`config.mk`:
```
export PLATFORM = asap7
export DESIGN_NAME = lcd_lab3
export DESIGN_NICKNAME = d
export VERILOG_FILES = /design/src/rtl/lcd_lab3.sv
export SDC_FILE = /design/constraint.sdc
export NUM_CORES = 1
export LEC_CHECK = 0
export BUFFER_PORTS_ARGS = -buffer_cell BUFx4_ASAP7_75t_R
export CAP_MARGIN = 20
export CORE_MARGIN = 2
export CORE_UTILIZATION = 40
export CORNER = BC
export CTS_CLUSTER_SIZE = 20
export DETAILED_ROUTE_END_ITERATION = 10
export PLACE_DENSITY_LB_ADDON = 0.05
export SLEW_MARGIN = 30
export SYNTH_ARGS = -nofsm -noshare
export SYNTH_HDL_FRONTEND = slang
export SYNTH_SLANG_ARGS = --single-unit
```
`constraint.sdc`:
```
# times in ps, capacitances in fF
create_clock -name CLOCK_50 -period 1020 [get_ports CLOCK_50]
set_clock_uncertainty 5 [all_clocks]
set_input_delay 204 -clock CLOCK_50 [delete_from_list [all_inputs] [get_ports CLOCK_50]]
set_output_delay 204 -clock CLOCK_50 [all_outputs]
set_load 0.5 [all_outputs]
```
`src/rtl/lcd_lab3.sv`:
```
`timescale 1ns/1ps
// HD44780 16x2 LCD driver, 8-bit write-only: power-up wait, 4 init commands, then an endless
// refresh of two lines showing two BCD values in a layout picked by Choice.
module lcd_lab3 #(
  parameter int unsigned POWERUP_CYCLES    = 1_000_000,
  parameter int unsigned EN_PULSE_CYCLES   = 25,
  parameter int unsigned CMD_WAIT_CYCLES   = 2_500,
  parameter int unsigned CLEAR_WAIT_CYCLES = 100_000
) (
  input  logic        CLOCK_50,
  input  logic        RESET_N,
  input  logic [15:0] Choice,
  input  logic [3:0]  ThousandsBin1,
  input  logic [3:0]  HundredsBin1,
  input  logic [3:0]  TensBin1,
  input  logic [3:0]  OnesBin1,
  input  logic [3:0]  ThousandsBin2,
  input  logic [3:0]  HundredsBin2,
  input  logic [3:0]  TensBin2,
  input  logic [3:0]  OnesBin2,
  output logic        GPIO_0,
  output logic        GPIO_1,
  output logic        LCD_ON,
  output logic        LCD_BLON,
  output logic        LCD_RW,
  output logic        LCD_EN,
  output logic        LCD_RS,
  inout  wire  [7:0]  LCD_DATA
);

  typedef enum logic [2:0] {StPwrWait, StSetup, StPulse, StHold, StWait} state_e;

  state_e      state_q;
  logic [31:0] cnt_q;
  logic        in_frame_q;
  logic [5:0]  idx_q;
  logic        en_q, rs_q, init_done_q, frame_tgl_q;
  logic [7:0]  data_q;
  logic [15:0] choice_q, d1_q, d2_q;

  logic        wrap, nxt_frame, nxt_rs;
  logic [5:0]  nxt_idx;
  logic [7:0]  nxt_byte;
  logic [31:0] wait_last;

  function automatic logic [7:0] dig_ascii(input logic [3:0] d);
    return (d <= 4'd9) ? (8'h30 + {4'h0, d}) : 8'h2D;
  endfunction

  function automatic logic [7:0] char_at(input logic line2, input logic [3:0] col,
                                         input logic [15:0] choice, input logic [15:0] d1,
                                         input logic [15:0] d2);
    logic [63:0] pre;
    logic [15:0] dv;
    logic        blank;
    int          c;
    c     = int'(col);
    pre   = "        ";
    dv    = d1;
    blank = 1'b0;
    case (choice)
      16'h0000: begin pre = "RESULT: "; blank = line2; end
      16'h0001: begin pre = "INPUT:  "; blank = line2; end
      16'h0002: begin
        pre = line2 ? "B:      " : "A:      ";
        dv  = line2 ? d2 : d1;
      end
      default:  blank = 1'b1;
    endcase
    if (blank || c >= 12) return 8'h20;
    if (c < 8) return pre[8*(7-c) +: 8];
    return dig_ascii(dv[4*(11-c) +: 4]);
  endfunction

  // Position of the next byte; PWR_WAIT launches the byte at the current (reset) position.
  always_comb begin
    wrap = in_frame_q ? (idx_q == 6'd33) : (idx_q == 6'd3);
    if (state_q == StPwrWait) begin
      nxt_frame = in_frame_q;
      nxt_idx   = idx_q;
    end else if (wrap) begin
      nxt_frame = 1'b1;
      nxt_idx   = 6'd0;
    end else begin
      nxt_frame = in_frame_q;
      nxt_idx   = idx_q + 6'd1;
    end

    nxt_rs   = 1'b0;
    nxt_byte = 8'h20;
    if (!nxt_frame) begin
      case (nxt_idx[1:0])
        2'd0:    nxt_byte = 8'h38;
        2'd1:    nxt_byte = 8'h0C;
        2'd2:    nxt_byte = 8'h01;
        default: nxt_byte = 8'h06;
      endcase
    end else if (nxt_idx == 6'd0) begin
      nxt_byte = 8'h80;
    end else if (nxt_idx <= 6'd16) begin
      nxt_rs   = 1'b1;
      nxt_byte = char_at(1'b0, nxt_idx[3:0] - 4'd1, choice_q, d1_q, d2_q);
    end else if (nxt_idx == 6'd17) begin
      nxt_byte = 8'hC0;
    end else begin
      nxt_rs   = 1'b1;
      nxt_byte = char_at(1'b1, nxt_idx[3:0] - 4'd2, choice_q, d1_q, d2_q);
    end

    wait_last = (!rs_q && data_q == 8'h01) ? (CLEAR_WAIT_CYCLES - 32'd1)
                                           : (CMD_WAIT_CYCLES - 32'd1);
  end

  always_ff @(posedge CLOCK_50 or negedge RESET_N) begin
    if (!RESET_N) begin
      state_q     <= StPwrWait;
      cnt_q       <= '0;
      in_frame_q  <= 1'b0;
      idx_q       <= '0;
      en_q        <= 1'b0;
      rs_q        <= 1'b0;
      data_q      <= 8'h00;
      init_done_q <= 1'b0;
      frame_tgl_q <= 1'b0;
      choice_q    <= '0;
      d1_q        <= '0;
      d2_q        <= '0;
    end else begin
      case (state_q)
        StPwrWait, StWait: begin
          if (cnt_q == ((state_q == StPwrWait) ? (POWERUP_CYCLES - 32'd1) : wait_last)) begin
            cnt_q      <= '0;
            state_q    <= StSetup;
            rs_q       <= nxt_rs;
            data_q     <= nxt_byte;
            in_frame_q <= nxt_frame;
            idx_q      <= nxt_idx;
            // Snapshot inputs once per frame so a frame never mixes two layouts
            if (nxt_frame && nxt_idx == 6'd0) begin
              choice_q <= Choice;
              d1_q     <= {ThousandsBin1, HundredsBin1, TensBin1, OnesBin1};
              d2_q     <= {ThousandsBin2, HundredsBin2, TensBin2, OnesBin2};
            end
            if (state_q == StWait && wrap && !in_frame_q) init_done_q <= 1'b1;
            if (state_q == StWait && wrap && in_frame_q)  frame_tgl_q <= ~frame_tgl_q;
          end else begin
            cnt_q <= cnt_q + 32'd1;
          end
        end
        StSetup: begin
          en_q    <= 1'b1;
          cnt_q   <= '0;
          state_q <= StPulse;
        end
        StPulse: begin
          if (cnt_q == EN_PULSE_CYCLES - 32'd1) begin
            en_q    <= 1'b0;
            cnt_q   <= '0;
            state_q <= StHold;
          end else begin
            cnt_q <= cnt_q + 32'd1;
          end
        end
        StHold: begin
          cnt_q   <= '0;
          state_q <= StWait;
        end
        default: state_q <= StPwrWait;
      endcase
    end
  end

  assign GPIO_0   = init_done_q;
  assign GPIO_1   = frame_tgl_q;
  assign LCD_ON   = 1'b1;
  assign LCD_BLON = 1'b1;
  assign LCD_RW   = 1'b0;
  assign LCD_EN   = en_q;
  assign LCD_RS   = rs_q;
  assign LCD_DATA = data_q;

endmodule

```
==> results of run 1 <==
## worst max-delay path by stage
stage	slack [ps]	startpoint	cells after the start	to
finish	426	LCD_DATA[0]	9	choice_q[6]
global route	415	LCD_DATA[0]	9	d1_q[12]
CTS	436	LCD_DATA[0]	9	choice_q[6]
detailed placement	381	LCD_DATA[0]	9	choice_q[5]
global placement	380	LCD_DATA[0]	9	choice_q[7]
floorplan	567	LCD_DATA[0]	11	d1_q[15]
## synth_stat cells (2+ instances only)
cell | instances | area (µm²)
OR2x4 | 2 | 0.233
BUFx6f | 6 | 0.875
OA31x2 | 4 | 0.875
OAI21x1 | 26 | 3.03
AO22x1 | 2 | 0.262
INVx1 | 33 | 1.44
NAND3x1 | 5 | 0.802
OR4x1 | 18 | 1.84
AND2x2 | 45 | 3.94
AOI211x1 | 11 | 1.92
AO21x1 | 32 | 2.80
BUFx2 | 26 | 1.90
BUFx3 | 11 | 0.962
OA21x2 | 77 | 7.86
OA22x2 | 3 | 0.437
OAI22x1 | 3 | 0.437
AOI21x1 | 10 | 1.17
OA211x2 | 14 | 1.63
AND5x1 | 7 | 0.816
AND4x1 | 22 | 2.25
OR2x2 | 13 | 1.14
AOI22x1 | 3 | 0.437
XNOR2x2 | 13 | 2.08
OR4x2 | 4 | 0.467
AO31x2 | 3 | 0.700
NOR2x1 | 15 | 1.31
NAND2x1 | 103 | 9.01
XOR2x2 | 15 | 2.41
OR3x4 | 5 | 0.656
AND3x1 | 36 | 3.15
OR5x1 | 9 | 1.05
BUFx4f | 2 | 0.233
NOR3x1 | 3 | 0.481
OR3x1 | 25 | 2.19
DFFASRHQNx1 | 102 | 38.7
AO32x1 | 5 | 0.583
## metrics by stage
stage                util  setup WS [ps]  total power (W)  instance area [µm²]  hold WS (ps)
floorplan               -            567         0.000120                  106          30.9
global placement    0.448            380         0.000130                  111          32.2
detailed placement  0.448            381         0.000130                  111          32.7
CTS                 0.459            436         0.000222                  114          32.9
global route        0.461            415         0.000228                  115          33.6
finish              0.461            426         0.000221                  115          32.5
## worst reg2reg max path: cells and delay by family, from the launching register on
kind | cells | stage delay (ps)
DFF | 1 | 81
and+or+nand+nor | 3 | 138
buffers and inverters | 2 | 131
AOI/OAI and AO/OA | 3 | 193
## metal layers
layer	up-vias	track usage
M6	0	0
M1	2721	-
M5	2	0.0149
M2	4192	0.167
M3	409	0.127
M7	-	0
M4	45	0.0221
## report_power, final
part / internal [W] / total, W / switching (W)
sequential: 0.000112 / 0.000112 / 0.000000136
combinational: 0.00000691 / 0.0000150 / 0.00000806
clock: 0.0000298 / 0.0000942 / 0.0000644
total: 0.000148 / 0.000221 / 0.0000726
## state kept, by name (all words and copies together) (netlist names), 3 cells and up
| register | cells |
|---|---|
| d2_q | 16 |
| choice_q | 16 |
| state_q | 3 |
| LCD_DATA | 8 |
| cnt_q | 32 |
| d1_q | 16 |
| idx_q | 6 |
## final cells by class
class,count,area share
Inverter,33,0.0126
Clock inverter,7,0.0165
Multi-Input combinational cell,543,0.503
Sequential cell,102,0.337
Tie cell,105,0.0400
Clock buffer,9,0.00801
Timing Repair Buffer,56,0.0535
Tap cell,116,0.0295
## cells by family after synthesis
logic type	synth area share
AOI/OAI and AO/OA	0.226
and+or+nand+nor	0.296
other	0.000859
DFF	0.380
buffers and inverters	0.0531
xor gates and xnor gates	0.0441
==> summary.md, run 1 <==
| Metric | Value |
|---|---|
| CTS sink cnt | `102` |
| Crit path kind | `in -> reg` |
| Most frequent CP cell | `OR2x2` |
| Synth Cell Area | `102 µm²` |
| Worst-path cell chain | `AND4x1 -> OR4x1 -> AO222x2 -> OR3x1 -> OR2x2 -> OR2x2 -> BUFx3 -> NAND2x1 -> OA21x2` |
| Total die area | `~400 µm²` |
| Post-synth top flop | `DFFASRHQNx1` |
| Reg2Reg Setup Slack | `458 ps` |
| Post-route ant nets | `0` |
| Net count reported at finish | `900` |
| Sequential area share after synthesis | `0.380` |
| Endpoints failing setup | `0` |
| Min-Delay Path Class | `reg -> reg` |
| Total wire length | `~2300 µm` |
| Pin count of the biggest net entering global routing | `just over 100` |
| Max-Cap Viols | `0` |
| Fillcell total | `between 1,000 and 1,500` |
| Clk root buf | `BUFx4` |
| Die width | `roughly 20 µm` |
| Pwr Density | `1930 nW/µm²` |
| Asr flop ratio synth | `1.00` |
| Post-cts sizing count | `0` |
| Dpl hpwl | `1680 µm` |
| CP bufs+invs | `1` |
| RSZ-0062 raised after global routing | `no` |
| Starting Density | `0.410` |
| CTS tree | `done` |
| M2 WL | `about 1000 µm` |
| Global route overflow | `0` |
| Worst vdd ir | `a little under 0.0006 V` |
| Crit Path Max Fanout | `~50` |
| Leakage Power | `70.5 nW` |
| Crit path largest cell delay | `79 ps` |
| Placer Congestion | `roughly 0.57` |
| Clock slew at reported path FFs | `26 ps` |
| DRC Markers | `0` |
| Slew @ Worst Pin | `roughly 170 ps` |
| Max-slew headroom | `0.467` |
| Post-CTS setup buffers | `0` |
| Hold path startpoint | `GPIO_0` |
| Critical Path RT | `1055 ps` |
| TritonCTS Buffers | `9` |
| Row cnt | `between 50 and 60` |
| Fmax achieved | `1680 MHz` |
| Die Ht | `roughly 20 µm` |
| CP max stage cell | `OR3x1` |
| Final Cycle Share | `0.583` |
| Avg Cell Area, Syn | `about 0.14 µm²` |
| Period minus WS final | `594 ps` |
| Max Slew Vio Count | `0` |
| Num ports | `65` |
| Warnings, synthesis | `1` |
| Final hold vios | `0` |
| Core area | `between 200 and 250 µm²` |
| CP top delay family | `simple AND/OR/NAND/NOR gates` |
| Storage element area | `approximately 39 µm²` |
| Kind of start point of the critical path | `input pin` |
| Hold-fix buffers, CTS | `0` |
| Worst r2r src | `idx_q[1]` |
| Clk Latency, worst-skew pair | `between 50 and 60 ps` |
| Crit path DAT | `629 ps` |
| # diodes | `0` |
| Post-Place Cells | `~950` |
| Yosys reg bits | `between 100 and 150` |
| R2r endpoint | `choice_q[12]` |
| Tot GR Track Use | `0.0675` |
| Area of the multi-input gates | `57.7 µm²` |
| Most common cell after layout, fill and taps aside | `TIEHIx1` |
| Vias in the first global route | `6,592` |
| Layout area overhead | `12.6%` |
| Avg WL per Cell | `roughly 2.4 µm` |
| Non-Filler Instances | `971` |
| Synth unique cells | `between 40 and 50` |
| Post-Synthesis Cells | `roughly 730` |
| Worst r2r path cells | `8` |
| First-pass GRT wire length | `between 3000 and 4000 µm` |
| Total number of vias | `7,369` |
| Fraction of layout cells with a size suffix above 1 | `0.326` |
| Port buffer count | `53` |
| Critical Path End Type | `register` |
| Cells on Worst Hold Path | `1` |
| DR iter-0 viols | `between 150 and 200` |
| M4 WL | `about 190 µm` |
| Via density | `between 7 and 8` |
| Clk buf depth | `2` |
| Commonest non-fill, non-tap cells in the layout | `TIEHIx1 (104), NAND2x1 (103), DFFASRHQNx1 (102), OA21x2 (77), BUFx4 (62)` |
| DRT Pass-1 Iters | `4` |
| Hold EP | `GPIO_0` |
| Status | `complete, no violations` |
| Uppermost layer routed | `M6` |
| Routed wl M3 | `between 1000 and 1500 µm` |
| Sum Neg Setup Slack | `0 ps` |
| CTS H-Tree Depth | `3` |
Note: power is estimated with default switching activity, not from simulation.
==> run 2, diff against run 1 <==
==> constraint.sdc (replaced) <==
# times in ps, capacitances in fF
create_clock -name CLOCK_50 -period 618 [get_ports CLOCK_50]
set_clock_uncertainty 5 [all_clocks]
set_input_delay 123.6 -clock CLOCK_50 [delete_from_list [all_inputs] [get_ports CLOCK_50]]
set_output_delay 123.6 -clock CLOCK_50 [all_outputs]
set_load 0.5 [all_outputs]
==> run 2 against run 1 <==
Clock power is 60% higher. Wire length is 0.91% higher. Flip-flop and latch count unchanged. Non-clock buffer count is 3 higher. Total power is 63% higher. Sequential share of layout area barely moved. Worst hold slack gained 0.88 ps. Die area unchanged. Final area about the same. Critical endpoint is now d1_q[8]. Largest cell class unchanged. Highest routed layer is now M5.
==> summary.md, run 2 (synthesis gave the netlist of run 1 again) <==
| Metric | Value |
|---|---|
| Die width | `about 20 µm` |
| Total number of vias | `about 7,300` |
| First-pass GRT wire length | `around 3600 µm` |
| Crit path kind | `reg -> reg` |
| Final Cycle Share | `0.752` |
| Pin count of the biggest net entering global routing | `roughly 100` |
| Commonest non-fill, non-tap cells in the layout | `TIEHIx1 (104), NAND2x1 (103), DFFASRHQNx1 (102), OA21x2 (77), BUFx4 (62)` |
| Crit path DAT | `about 500 ps` |
| CP max stage cell | `DFFASRHQNx1` |
| Fmax achieved | `around 2200 MHz` |
| Int Power | `0.000243 W` |
| Status | `complete, no violations` |
| CTS tree | `done` |
| Slew @ Worst Pin | `between 200 and 250 ps` |
| Clock power frac | `0.420` |
| Net count reported at finish | `903` |
| Port buffer count | `53` |
| Min-Delay Path Class | `reg -> reg` |
| Place WS | `between 150 and 200 ps` |
| Fillcell total | `roughly 1,300` |
| Avg WL per Cell | `around 2.4 µm` |
| Max-slew headroom | `0.354` |
| Largest register FFs | `32` |
| M2 WL | `between 900 and 1000 µm` |
| Clk buf depth | `2` |
| Sum Neg Setup Slack | `0 ps` |
| DRC Markers | `0` |
| Worst r2r src | `state_q[1]` |
| Crit path largest cell delay | `79 ps` |
| Crit Path Max Fanout | `75` |
| Reg with most FFs | `cnt_q` |
| Tot GR Track Use | `0.0688` |
| Endpoints failing setup | `0` |
| DR iter-0 viols | `between 150 and 200` |
| Total wire length | `roughly 2300 µm` |
| CTS sink cnt | `roughly 100` |
| Core area | `approximately 250 µm²` |
| Post-cts sizing count | `0` |
| Kind of start point of the critical path | `register` |
| Vias in the first global route | `between 6,000 and 7,000` |
| CP bufs+invs | `1` |
| Total die area | `between 300 and 400 µm²` |
| Post-route ant nets | `0` |
| Switching share of power | `0.326` |
| Global route overflow | `0` |
| Die Ht | `about 20 µm` |
| TritonCTS Buffers | `9` |
| Final hold slack | `around 33 ps` |
| Post-CTS setup buffers | `0` |
| Critical Path RT | `between 600 and 700 ps` |
| Clock slew at reported path FFs | `26 ps` |
| Most common cell after layout, fill and taps aside | `TIEHIx1` |
| Dpl hpwl | `1690 µm` |
| Worst-path cell chain | `NAND3x2 -> AND5x1 -> OAI21x1 -> AOI211x1 -> NAND3x1 -> OR2x2 -> BUFx6f -> NAND2x1 -> OA21x2` |
| Row cnt | `58` |
| CTS H-Tree Depth | `3` |
| Pwr Density | `3140 nW/µm²` |
| Comb power frac | `0.069` |
| Reg power frac | `0.512` |
| CP top delay family | `simple AND/OR/NAND/NOR gates` |
| M4 WL | `between 150 and 200 µm` |
| Routed wl M3 | `approximately 1100 µm` |
| Starting Density | `0.410` |
| Via density | `about 7.5` |
| DRT Pass-1 Iters | `4` |
| RSZ-0062 raised after global routing | `no` |
| Sw Pwr | `roughly 0.00012 W` |
| Clk Latency, worst-skew pair | `54 ps` |
| Leakage Power | `around 70 nW` |
| Hold path startpoint | `GPIO_0` |
| Final worst setup slack | `about 150 ps` |
| Layout area overhead | `12.7%` |
| Hold-fix buffers, CTS | `0` |
| Clk root buf | `BUFx4` |
| # diodes | `0` |
| Max Slew Vio Count | `0` |
| Placer Congestion | `0.571` |
| Period minus WS final | `465 ps` |
| Final hold vios | `0` |
| Max-Cap Viols | `0` |
| Critical Path End Type | `register` |
| Num ports | `65` |
| Fraction of layout cells with a size suffix above 1 | `0.329` |
| Worst vdd ir | `0.00216 V` |
| Setup crit start | `state_q[1]` |
==> run 2: changes by cell type in the layout (fill, tap and decap cells not counted), sizes merged <==
cell     delta
BUF         +3
CKINVDC     -1
INV         +1
==> run 2: final timing paths <==
check	to	slack, ps	depth (start not counted)
setup / recovery	d1_q[8]	153	9
hold / removal	GPIO_0	33	1
setup reg to reg	d1_q[8]	153	9
hold reg to reg	GPIO_0	33	1
max in group asynchronous	d2_q[9]	461	2
min in group asynchronous	cnt_q[16]	72	1
==> run 2: stage by stage <==
step	utilization	cell area, µm²	total power (W)	cells
after floorplan	-	106	0.000197	828
after global placement	0.449	112	0.000214	956
after detailed placement	0.449	112	0.000214	956
after CTS	0.459	114	0.000363	972
after global routing	0.462	115	0.000373	974
final	0.462	115	0.000361	974
==> run 2: worst reg2reg max path, stage delays in order, from the launching register on <==
cell and delay, ps:
DFFASRHQNx1 79, NAND3x2 47, AND5x1 44, OAI21x1 39, AOI211x1 54, NAND3x1 24
OR2x2 26, BUFx6f 23, NAND2x1 92, OA21x2 19
==> run 2: power by group through the flow <==
| stage | Clock [W] | Sequential (W) | Combinational, W |
|---|---|---|---|
| 2_1_floorplan | 0 | 0.000191 | 0.00000692 |
| 3_3_place_gp | 0 | 0.000191 | 0.0000229 |
| 3_5_place_dp | 0 | 0.000191 | 0.0000230 |
| 4_1_cts | 0.000155 | 0.000185 | 0.0000230 |
| 5_1_grt | 0.000162 | 0.000185 | 0.0000265 |
| 6_report | 0.000151 | 0.000184 | 0.0000248 |
==> run 2: final cells by class <==
cell class | count | area [µm²] | area share
multi-input cells | 543 | 57.7 | 0.503
flip-flops and latches | 102 | 38.7 | 0.337
repair buffers | 59 | 6.46 | 0.0563
tie cells | 105 | 4.59 | 0.0400
well taps | 116 | 3.38 | 0.0295
clock inverters | 7 | 1.63 | 0.0142
inverters | 33 | 1.44 | 0.0126
clock buffers | 9 | 0.919 | 0.00800
==> run 2: per-layer routing <==
metal	vias up	track usage	part of all wire
M1	2727	-	-
M2	4195	0.169	0.43
M7	-	0	0
M5	0	0.0127	0.016
M3	364	0.130	0.47
M6	0	0	0
M4	38	0.0242	0.085
==> run 3, diff against run 2 <==
==> constraint.sdc (replaced) <==
# times in ps, capacitances in fF
create_clock -name CLOCK_50 -period 450 [get_ports CLOCK_50]
set_clock_uncertainty 5 [all_clocks]
set_input_delay 90 -clock CLOCK_50 [delete_from_list [all_inputs] [get_ports CLOCK_50]]
set_output_delay 90 -clock CLOCK_50 [all_outputs]
set_load 0.5 [all_outputs]
==> run 3 against run 2 <==
Clock power is 41% higher. Sequential share of layout area down 0.28 points. Utilization is 0.38 points higher. Combinational power is 37% higher. Critical path depth unchanged. Global-route usage about the same. Wire length fell by 0.52%. Flip-flop and latch count is the same. Highest routed layer unchanged.
==> summary.md, run 3 (synthesis gave the netlist of run 1 again) <==
| Metric | Value |
|---|---|
| Comb power frac | `0.068` |
| Tot GR Track Use | `0.0686` |
| Reg with most FFs | `cnt_q` |
| Clk root buf | `BUFx4` |
| Max-Cap Viols | `0` |
| Kind of start point of the critical path | `register` |
| Reg power frac | `0.506` |
| CTS sink cnt | `about 100` |
| CTS H-Tree Depth | `3` |
| DRT Pass-1 Iters | `4` |
| Num ports | `65` |
| Leakage Power | `about 70 nW` |
| Pwr Density | `roughly 4300 nW/µm²` |
| Die width | `between 15 and 20 µm` |
| Status | `complete, no violations` |
| Post-route ant nets | `0` |
| CTS tree | `done` |
| Post-CTS setup buffers | `0` |
| Critical Path RT | `just under 500 ps` |
| Global route overflow | `0` |
| Layout area overhead | `13.6%` |
| # diodes | `0` |
| Reg2Reg Setup Slack | `between 70 and 80 ps` |
| Core area | `249 µm²` |
| Most common cell after layout, fill and taps aside | `TIEHIx1` |
| Die Ht | `20.0 µm` |
| Port buffer count | `53` |
| Max-slew headroom | `0.496` |
| Post-placement cell area | `112 µm²` |
| Dpl hpwl | `1720 µm` |
| Commonest non-fill, non-tap cells in the layout | `TIEHIx1 (104), NAND2x1 (103), DFFASRHQNx1 (102), OA21x2 (77), BUFx4 (62)` |
| Min-Delay Path Class | `reg -> reg` |
| Switching share of power | `0.328` |
| DR iter-0 viols | `around 180` |
| Clock slew at reported path FFs | `roughly 28 ps` |
| RSZ-0062 raised after global routing | `no` |
| Final Cycle Share | `0.840` |
| Slew @ Worst Pin | `about 160 ps` |
| Vias in the first global route | `between 6,000 and 7,000` |
| Via density | `7.49` |
| Sum Neg Setup Slack | `0 ps` |
| Max Slew Vio Count | `0` |
| First-pass GRT wire length | `about 3600 µm` |
| TritonCTS Buffers | `9` |
| Total die area | `between 300 and 400 µm²` |
| Clk buf depth | `2` |
| Fmax achieved | `about 2600 MHz` |
| Worst vdd ir | `~0.0014 V` |
| Net count reported at finish | `roughly 910` |
| Total wire length | `about 2300 µm` |
| DRC Markers | `0` |
| Period minus WS final | `378 ps` |
| Crit Path Max Fanout | `37` |
| Hold-fix buffers, CTS | `0` |
| Largest register FFs | `32` |
| Sw Pwr | `0.000164 W` |
| Clock power frac | `0.426` |
| Post-cts sizing count | `0` |
| Int Power | `0.000337 W` |
| Total number of vias | `approximately 7,400` |
| Avg WL per Cell | `between 2 and 2.5 µm` |
| Fillcell total | `1,269` |
| Cell area after layout | `around 120 µm²` |
| Starting Density | `0.410` |
| Crit path kind | `reg -> reg` |
| Final hold vios | `0` |
| Endpoints failing setup | `0` |
| Row cnt | `58` |
| Pin count of the biggest net entering global routing | `103` |
| Crit path DAT | `~410 ps` |
| Fraction of layout cells with a size suffix above 1 | `0.335` |
| Placer Congestion | `0.557` |
| Clk Latency, worst-skew pair | `54 ps` |
| Critical Path End Type | `register` |
## run 3: final timing paths
check	end	cells after the start	startpoint
worst max-delay path	choice_q[9]	9	idx_q[1]
worst min-delay path	GPIO_0	1	GPIO_0
worst max register to register	choice_q[9]	9	idx_q[1]
worst min register to register	GPIO_0	1	GPIO_0
max in group asynchronous	d2_q[4]	3	RESET_N
min in group asynchronous	cnt_q[11]	2	RESET_N
## run 3: layout make-up
cell class	instances	area, µm²	share of cell area
Timing Repair Buffer	67	7.16	0.0619
Tap cell	116	3.38	0.0292
Multi-Input combinational cell	543	57.7	0.498
Tie cell	105	4.59	0.0397
Clock inverter	7	1.88	0.0163
Clock buffer	9	0.919	0.00794
Sequential cell	102	38.7	0.334
Inverter	33	1.44	0.0125
## run 3: power groups by stage
stage	registers, W	clock network, W	logic, W
2_1_floorplan	0.000262	0	0.00000948
3_3_place_gp	0.000262	0	0.0000314
3_5_place_dp	0.000262	0	0.0000315
4_1_cts	0.000254	0.000218	0.0000315
5_1_grt	0.000253	0.000227	0.0000362
6_report	0.000253	0.000213	0.0000340
## run 3: layer usage
layer / track usage / wire length (µm)
M2: 0.170 / 986
M3: 0.129 / 1070
M4: 0.0210 / 212
M5: 0.0159 / 52
M6: 0 / 0
M7: 0 / 0
## run 3: critical path: stages, from the launching register on
cell         delay [ps]
DFFASRHQNx1          80
INVx1                42
AND3x1               29
OAI21x1              34
AND2x2               38
OR2x2                25
OR2x2                23
BUFx3                39
NAND2x1              19
OA21x2               18
## run 3: metrics by stage
stage	hold WS, ps	setup WS [ps]	utilization	cells	total power (W)
after floorplan	30.9	99.6	-	828	0.000271
after global placement	32.1	78.0	0.452	964	0.000294
after detailed placement	32.5	77.7	0.452	964	0.000294
after CTS	31.4	75.6	0.463	980	0.000504
after global routing	29.4	57.8	0.465	982	0.000516
final	32.3	72.0	0.465	982	0.000501
